File: config.mk
export PLATFORM = ihp-sg13g2
export DESIGN_NAME = edabk_receiver_flat
export DESIGN_NICKNAME = d
export VERILOG_FILES = /design/src/rtl/edabk_receiver_if.sv /design/src/rtl/edabk_receiver.sv /design/src/flat_wrapper.sv
export SDC_FILE = /design/constraint.sdc
export NUM_CORES = 1
export LEC_CHECK = 0
export BUFFER_PORTS_ARGS = -buffer_cell sg13g2_buf_2
export CAP_MARGIN = 20
export CORE_MARGIN = 20
export CORE_UTILIZATION = 53
export DETAILED_ROUTE_END_ITERATION = 16
export GPL_ROUTABILITY_DRIVEN = 1
export PLACE_DENSITY = 0.71
export SYNTH_ARGS = -nofsm -noshare
export SYNTH_HDL_FRONTEND = slang
export SYNTH_SLANG_ARGS = --single-unit
File: constraint.sdc
create_clock -name clk -period 2.8 [get_ports clk]
set_input_delay 0.42 -clock clk [delete_from_list [all_inputs] [get_ports clk]]
set_output_delay 0.42 -clock clk [all_outputs]
set_load 0.01 [all_outputs]
File: src/rtl/edabk_receiver_if.sv
// ============================================================================
// Module      : edabk_receiver_if
// Description : Serial-line and receive-FIFO handshake bundle for the
//               edabk UART receiver.
// Revision    : 1.0 - initial release
// ============================================================================
`default_nettype none

`ifndef CFG_DATA_WIDTH
`define CFG_DATA_WIDTH 8
`endif

interface edabk_receiver_if #(
    parameter int DATA_WIDTH = `CFG_DATA_WIDTH
);
    logic                  tick;
    logic                  parity;
    logic                  rx_in;
    logic                  rd;
    logic [DATA_WIDTH-1:0] rx_out;
    logic                  valid;
    logic                  parity_err;
    logic                  frame_err;
    logic                  overrun;

    // Driver side: baud tick, line, configuration and consumer pop.
    modport master (
        output tick, parity, rx_in, rd,
        input  rx_out, valid, parity_err, frame_err, overrun
    );

    // Receiver side.
    modport slave (
        input  tick, parity, rx_in, rd,
        output rx_out, valid, parity_err, frame_err, overrun
    );
endinterface

`default_nettype wire

File: src/rtl/edabk_receiver.sv
// ============================================================================
// Module      : edabk_receiver
// Description : UART receiver with OVERSAMPLE x oversampling. Frame is start
//               bit, DATA_WIDTH data bits LSB-first, optional even parity,
//               one stop bit. Holds the last word with a valid/rd handshake
//               and reports parity, framing and overrun errors.
// Revision    : 1.0 - initial release
// ============================================================================
`default_nettype none

`ifndef CFG_DATA_WIDTH
`define CFG_DATA_WIDTH 8
`endif

module edabk_receiver #(
    parameter int DATA_WIDTH = `CFG_DATA_WIDTH,
    parameter int OVERSAMPLE = 16
) (
    input  wire logic       clk,
    input  wire logic       reset,
    edabk_receiver_if.slave bus
);

    localparam int c_CNT_W = $clog2(OVERSAMPLE);
    localparam int c_IDX_W = (DATA_WIDTH > 1) ? $clog2(DATA_WIDTH) : 1;

    localparam logic [c_CNT_W-1:0] c_CNT_HALF = c_CNT_W'(OVERSAMPLE / 2 - 1);
    localparam logic [c_CNT_W-1:0] c_CNT_FULL = c_CNT_W'(OVERSAMPLE - 1);
    localparam logic [c_IDX_W-1:0] c_IDX_LAST = c_IDX_W'(DATA_WIDTH - 1);

    typedef enum logic [2:0] {
        S_IDLE   = 3'd0,
        S_START  = 3'd1,
        S_DATA   = 3'd2,
        S_PARITY = 3'd3,
        S_STOP   = 3'd4,
        S_BREAK  = 3'd5
    } state_t;

    state_t                 state_q, state_d;
    logic                   sync1_q, sync2_q;
    logic [c_CNT_W-1:0]     cnt_q, cnt_d;
    logic [c_IDX_W-1:0]     bit_idx_q, bit_idx_d;
    logic [DATA_WIDTH-1:0]  shift_q, shift_d;
    logic                   par_en_q, par_en_d;
    logic                   perr_q, perr_d;
    logic [DATA_WIDTH-1:0]  rx_out_q, rx_out_d;
    logic                   valid_q, valid_d;
    logic                   parity_err_q, parity_err_d;
    logic                   frame_err_q, frame_err_d;
    logic                   overrun_q, overrun_d;

    logic                   w_rx_s;
    logic                   w_centre;

    assign w_rx_s   = sync2_q;
    assign w_centre = (cnt_q == c_CNT_FULL);

    // State, counters, synchronizer and output registers.
    always_ff @(posedge clk) begin
        if (reset) begin
            sync1_q      <= 1'b1;
            sync2_q      <= 1'b1;
            state_q      <= S_IDLE;
            cnt_q        <= '0;
            bit_idx_q    <= '0;
            shift_q      <= '0;
            par_en_q     <= 1'b0;
            perr_q       <= 1'b0;
            rx_out_q     <= '0;
            valid_q      <= 1'b0;
            parity_err_q <= 1'b0;
            frame_err_q  <= 1'b0;
            overrun_q    <= 1'b0;
        end else begin
            sync1_q      <= bus.rx_in;
            sync2_q      <= sync1_q;
            state_q      <= state_d;
            cnt_q        <= cnt_d;
            bit_idx_q    <= bit_idx_d;
            shift_q      <= shift_d;
            par_en_q     <= par_en_d;
            perr_q       <= perr_d;
            rx_out_q     <= rx_out_d;
            valid_q      <= valid_d;
            parity_err_q <= parity_err_d;
            frame_err_q  <= frame_err_d;
            overrun_q    <= overrun_d;
        end
    end

    // Frame FSM, bit sampling and the consumer handshake.
    always_comb begin
        state_d      = state_q;
        cnt_d        = cnt_q;
        bit_idx_d    = bit_idx_q;
        shift_d      = shift_q;
        par_en_d     = par_en_q;
        perr_d       = perr_q;
        rx_out_d     = rx_out_q;
        valid_d      = valid_q;
        parity_err_d = parity_err_q;
        frame_err_d  = frame_err_q;
        overrun_d    = overrun_q;

        // A pop only matters when a word is held; a commit below overrides it.
        if (bus.rd && valid_q) begin
            valid_d   = 1'b0;
            overrun_d = 1'b0;
        end

        if (bus.tick) begin
            case (state_q)
                S_IDLE: begin
                    if (!w_rx_s) begin
                        state_d = S_START;
                        cnt_d   = '0;
                    end
                end
                S_START: begin
                    if (cnt_q == c_CNT_HALF) begin
                        if (!w_rx_s) begin
                            state_d   = S_DATA;
                            cnt_d     = '0;
                            bit_idx_d = '0;
                            par_en_d  = bus.parity;
                            perr_d    = 1'b0;
                        end else begin
                            // Start bit gone by its centre: treat as a glitch.
                            state_d = S_IDLE;
                        end
                    end else begin
                        cnt_d = cnt_q + 1'b1;
                    end
                end
                S_DATA: begin
                    if (w_centre) begin
                        shift_d   = {w_rx_s, shift_q[DATA_WIDTH-1:1]};
                        cnt_d     = '0;
                        bit_idx_d = bit_idx_q + 1'b1;
                        if (bit_idx_q == c_IDX_LAST) begin
                            state_d = par_en_q ? S_PARITY : S_STOP;
                        end
                    end else begin
                        cnt_d = cnt_q + 1'b1;
                    end
                end
                S_PARITY: begin
                    if (w_centre) begin
                        perr_d  = w_rx_s ^ (^shift_q);
                        cnt_d   = '0;
                        state_d = S_STOP;
                    end else begin
                        cnt_d = cnt_q + 1'b1;
                    end
                end
                S_STOP: begin
                    if (w_centre) begin
                        rx_out_d     = shift_q;
                        valid_d      = 1'b1;
                        parity_err_d = perr_q;
                        frame_err_d  = ~w_rx_s;
                        // Unread word lost, unless it is popped on this same edge.
                        if (valid_q && !bus.rd) begin
                            overrun_d = 1'b1;
                        end
                        cnt_d   = '0;
                        state_d = w_rx_s ? S_IDLE : S_BREAK;
                    end else begin
                        cnt_d = cnt_q + 1'b1;
                    end
                end
                S_BREAK: begin
                    // Wait for the line to recover so a held-low line is not a new start.
                    if (w_rx_s) begin
                        state_d = S_IDLE;
                    end
                end
                default: begin
                    state_d = S_IDLE;
                end
            endcase
        end
    end

    assign bus.rx_out     = rx_out_q;
    assign bus.valid      = valid_q;
    assign bus.parity_err = parity_err_q;
    assign bus.frame_err  = frame_err_q;
    assign bus.overrun    = overrun_q;

endmodule

`default_nettype wire

File: src/flat_wrapper.sv
// flat-port wrapper written by rule: the top's interface ports become plain ports
module edabk_receiver_flat 
#(
    parameter int DATA_WIDTH = `CFG_DATA_WIDTH,
    parameter int OVERSAMPLE = 16
)
  (clk, reset, bus_tick, bus_parity, bus_rx_in, bus_rd, bus_rx_out, bus_valid, bus_parity_err, bus_frame_err, bus_overrun);
  edabk_receiver_if #(.DATA_WIDTH(DATA_WIDTH)) bus_i ();
  input  wire logic clk;
  input  wire logic reset;
  input wire logic [$bits(bus_i.tick)-1:0] bus_tick;
  input wire logic [$bits(bus_i.parity)-1:0] bus_parity;
  input wire logic [$bits(bus_i.rx_in)-1:0] bus_rx_in;
  input wire logic [$bits(bus_i.rd)-1:0] bus_rd;
  output wire logic [$bits(bus_i.rx_out)-1:0] bus_rx_out;
  output wire logic [$bits(bus_i.valid)-1:0] bus_valid;
  output wire logic [$bits(bus_i.parity_err)-1:0] bus_parity_err;
  output wire logic [$bits(bus_i.frame_err)-1:0] bus_frame_err;
  output wire logic [$bits(bus_i.overrun)-1:0] bus_overrun;
  assign bus_i.tick = bus_tick;
  assign bus_i.parity = bus_parity;
  assign bus_i.rx_in = bus_rx_in;
  assign bus_i.rd = bus_rd;
  assign bus_rx_out = bus_i.rx_out;
  assign bus_valid = bus_i.valid;
  assign bus_parity_err = bus_i.parity_err;
  assign bus_frame_err = bus_i.frame_err;
  assign bus_overrun = bus_i.overrun;
  edabk_receiver #(.DATA_WIDTH(DATA_WIDTH), .OVERSAMPLE(OVERSAMPLE)) u_core (.clk(clk), .reset(reset), .bus(bus_i));
endmodule
**After elaboration in Yosys (flattened, before gate mapping)**

Index checks and enable logic that the tools add are counted.

- Register bits after elaboration: 34
- Bits of input ports: 6
- Output and inout bits: 12
- Logic and storage cells: 81

- $add $sub $neg: 2
- Equality and inequality tests: 16
- Multiplexer cells: 32
- Bitwise operators: 2
- Reduce and logical (&&, ||, !) cells: 16

Operator list:

| operator | number |
|---|---|
| $mux 3 | 12 |
| $pmux 3 s6 | 1 |
| $mux 1 | 12 |
| $mux 4 | 3 |
| $ne 2x1->1 const B | 6 |
| $pmux 4 s3 | 1 |
| $reduce_and 5->1 | 2 |
| $eq 3x3->1 const B | 3 |
| $reduce_and 8->1 | 1 |
| $reduce_xor 8->1 | 1 |
| $eq 3x2->1 const B | 2 |
| $pmux 3 s2 | 1 |
| $reduce_and 3->1 | 2 |
| $add 4x1->4 const B | 1 |
| $eq 4x3->1 const B | 1 |
| $eq 4x4->1 const B | 1 |
| $ne 2x2->1 const B | 2 |
| $reduce_and 4->1 | 1 |
| $reduce_bool 2->1 | 2 |
| $add 3x1->3 const B | 1 |
| $eq 3x1->1 const B | 1 |
| $logic_not 3->1 | 1 |
| $reduce_bool 3->1 | 1 |
| $reduce_or 3->1 | 1 |
| 7 further kinds | 8 |

**Logic depth before layout (Yosys ltp)**

- Depth after elaboration: 6
- Mapped depth: 6
- Mapped depth without buffers: 5

**Least setup slack after synthesis**

Ideal clock, no wire load.

- Path kind: input port to flip-flop
- Start: in bus_tick
- End: reg u_core.bit_idx_q[1]
- Setup time: 0.126 ns
- Arrival time: 1.061 ns
- Required time: 2.674 ns
- Slack: 1.612 ns
- Cell stages on the path: 5
- Path buffers: 1
- Path through: nand4_1 -> nor4_2 -> buf_8 -> nand3b_1 -> a21oi_1

- Word-level cells in the longest chain between the ends: 1

RTL lines:

| item | RTL line | text |
|---|---|---|
| from (decl) | flat_wrapper.sv:11 | `input wire logic [$bits(bus_i.tick)-1:0] bus_tick;` |
| $reduce_and 5->1 (no line) | n/a |  |
| to (signal assigned) | edabk_receiver.sv:80 | `bit_idx_q <= bit_idx_d;` |
| to (decl) | edabk_receiver.sv:43 | `logic [c_IDX_W-1:0] bit_idx_q, bit_idx_d;` |

Every way passes these cells.
A chain may end at the register's enable or synchronous reset.

**Final worst setup path**

- Start: in bus_tick
- End: reg u_core.bit_idx_q[2]

The elaborated chain is that of the path after synthesis.

==> results.ini <==
[clock_network]
cts_max_path_buffers = 2
hold_buffers = 0
clockRootBuffer = buf_4
htreeDepth = 3
cts_tree = done
numClockSinks = 34
insertion_delay_ps = 220
clk_pin_slew_ps = 40
cts_buffers = 9
postCtsSetupRepairBufs = 0
cts.repair.resized = 0

[final_layout]
drive_above_1_share = 0.108
final_util = 0.645
final_nets = 279
area_delta_synth_final_pct = 15.3
diodes = 0

[global_route]
grtUsageTotal = 0.0562
grt-ovfl-total = 0
grt_pass1_wl_um = 9070
first_global_vias = 1678
grt_max_degree = 9
antenna_found_initial = 0

[logic_synthesis]
netlist_area_um2 = 3350
syn_area_per_cell_um2 = 15.8
yosys_register_bits = 34
synth.top_cell.area_share = 0.497
synth_top_cell_by_area = dfrbpq_1
ys_warn_count = 1
synthTopCellsByArea = dfrbpq_1 (50%), a21oi_1 (8.9%), nand2_1 (8.9%)
synth_cells = 212
ys_seq_area_frac = 0.497
yosysUniqueCellTypes = 33

[worst_setup_path]
cp.required_ps = 2900
cp-start-kind = primary input
crit_type = in -> reg
end_kind = flop
cp_data_arrival_time_ps = 1480
reg2regPathDepth = 5
path_max_fanout = 7
reg2reg_to = u_core.bit_idx_q[2]
rrSetupSlack_ps = 1480
r2r-start = u_core.cnt_q[0]

[flow_run]
maxCapViolCount = 0

[timing]
setup_viol = 0
drv_fanout = 0
rsz0062_at_grt = no
tns_ps = 0
hold_ws_ps = 290
worst_slack_ps = 1420
worst_pin_slew_ps = 283
period_minus_slack_ps = 1380
max_freq_ghz = 0.723
finClkSkew_ps = 3.73
relSlewSlack = 0.887
slew_viol_final = 0
hold_violations = 0
post-route-period-util = 0.494

[floorplanning]
die_w_um = 119
initial_utilization = 0.559
die-area_um2 = 14300
core_um2 = 5990
die_h_um = 119
design.portCount = 18
rows = 20
taps = 0

[worst_hold_path]
min_path_cells = 2
min-delay-start = u_core.bus.overrun
whs_endpoint = u_core.bus.overrun
holdCritPathClass = reg -> reg

[routing]
drt_iter0_markers = 81
dr_wl_metal3_um = 2430
vias = 1517
metal2Wirelength_um = 2750
drc = 0
routed_wl_um = 5240
drtAntennaViolNets = 0
wl_per_cell_um = 18.9
dr.pass1.iters = 4
vias_per_cell = 5.48
route.metal4.wl_um = 62

[power]
seq_power_share = 0.676
p_leak_nw = 139
total_power_w = 0.000993
internal-power_w = 0.000817
switching_share = 0.177
comb_power_share = 0.079
power_switching_w = 0.000176
irDropWorstVdd_mv = 3.22
clockPowerShare = 0.244
p_per_area_nw_per_um2 = 257

[place]
pre_cts_ws_ps = 1210
gp_congestion = 0.467
io_buffers = 17
dp_hpwl_um = 3970

[outcome]
outcome = completed

[logic make-up (layout without fill, tap and decap cells)]
kind of cell           count (synthesis)  count (layout)  synth area share
buffers and inverters                 16              48            0.0466
other                                  1              34           0.00217
AND/OR/NAND/NOR                      102             102             0.269
AO/OA/AOI/OAI                         49              49             0.139
XOR/XNOR                               8               8            0.0347
flip-flops                            34              34             0.497
multiplexers                           2               2            0.0108
[state kept, by name (all words and copies together) (netlist names)]
| name | cells |
|---|---|
| u_core.bus.rx_out | 8 |
| u_core.shift_q | 8 |
| u_core.cnt_q | 4 |
| u_core.bit_idx_q | 3 |
| u_core.state_q | 3 |
| u_core.bus.frame_err | 1 |
| u_core.bus.overrun | 1 |
| u_core.bus.parity_err | 1 |
| u_core.bus.valid | 1 |
| u_core.par_en_q | 1 |
| u_core.perr_q | 1 |
| u_core.sync1_q | 1 |
| u_core.sync2_q | 1 |
[layout make-up]
cell class,instances,area (um2)
inverters,3,16.3
clock inverters,6,32.7
clock buffers,9,131
tie cells,34,247
flip-flops and latches,34,1670
repair buffers,30,249
multi-input cells,161,1520
fillers,341,2130
[power by group through the flow]
stage	Combinational [W]	Clock, W	Sequential (W)
global placement	0.0000764	0	0.000679
global route	0.0000906	0.000269	0.000672
floorplan	0.0000652	0	0.000675
detailed placement	0.0000768	0	0.000679
CTS	0.0000771	0.000250	0.000671
finish	0.0000786	0.000243	0.000672
[stage by stage]
stage	instance area, um2	instances
after global routing	3860	277
after detailed placement	3700	262
after floorplan	3590	245
after CTS	3860	277
final	3860	277
after global placement	3700	262
[critical path, stage by stage]
cell and delay (ps):
buf_2 90, nand4_1 230, nor4_2 310, buf_1 200, nand4_1 140, a21oi_1 90
[how the worst max path moves through the flow]
| stage | start | end | slack (ps) | cells after the start |
|---|---|---|---|---|
| floorplan | bus_tick | u_core.bit_idx_q[1] | 1610 | 5 |
| global placement | bus_tick | u_core.bit_idx_q[2] | 1280 | 6 |
| detailed placement | bus_tick | u_core.bit_idx_q[2] | 1210 | 6 |
| CTS | bus_tick | u_core.bit_idx_q[2] | 1440 | 6 |
| global route | bus_tick | u_core.bit_idx_q[2] | 1370 | 6 |
| finish | bus_tick | u_core.bit_idx_q[2] | 1420 | 6 |
[layout by cell type (no fill, tap or decap), types with 6 or more instances in the layout]
master,synthesis,layout
nand4_1,8,8
buf_2,4,17
xnor2_1,7,7
inv_1,3,9
o21ai_1,10,10
dfrbpq_1,34,34
buf_1,5,13
a21oi_1,33,33
nand3_1,6,6
nor2_1,13,13
buf_4,3,9
nand2_1,41,41
tiehi,1,34
[synthesized netlist by cell type]
cell type and count:
a21o_1 2, a21oi_1 33, a221oi_1 2, a22oi_1 2
and2_1 4, and3_1 2, and4_1 1, buf_1 5
buf_2 4, buf_4 3, buf_8 1, dfrbpq_1 34
inv_1 3, mux2_1 2, nand2_1 41, nand2_2 1
nand2b_1 4, nand3_1 6, nand3b_1 4, nand4_1 8
nor2_1 13, nor2b_1 5, nor2b_2 1, nor3_1 5
nor3_2 1, nor4_1 1, nor4_2 1, o21ai_1 10
or2_1 3, or4_1 1, tiehi 1, xnor2_1 7
xor2_1 1
[metal layers]
layer	vias to the layer above	GRT usage	share of wire
Metal3	12	0.0906	0.46
Metal5	-	0	0
Metal2	655	0.141	0.52
Metal4	0	0	0.012
Metal1	850	-	-
(Power assumes the default switching activity.)
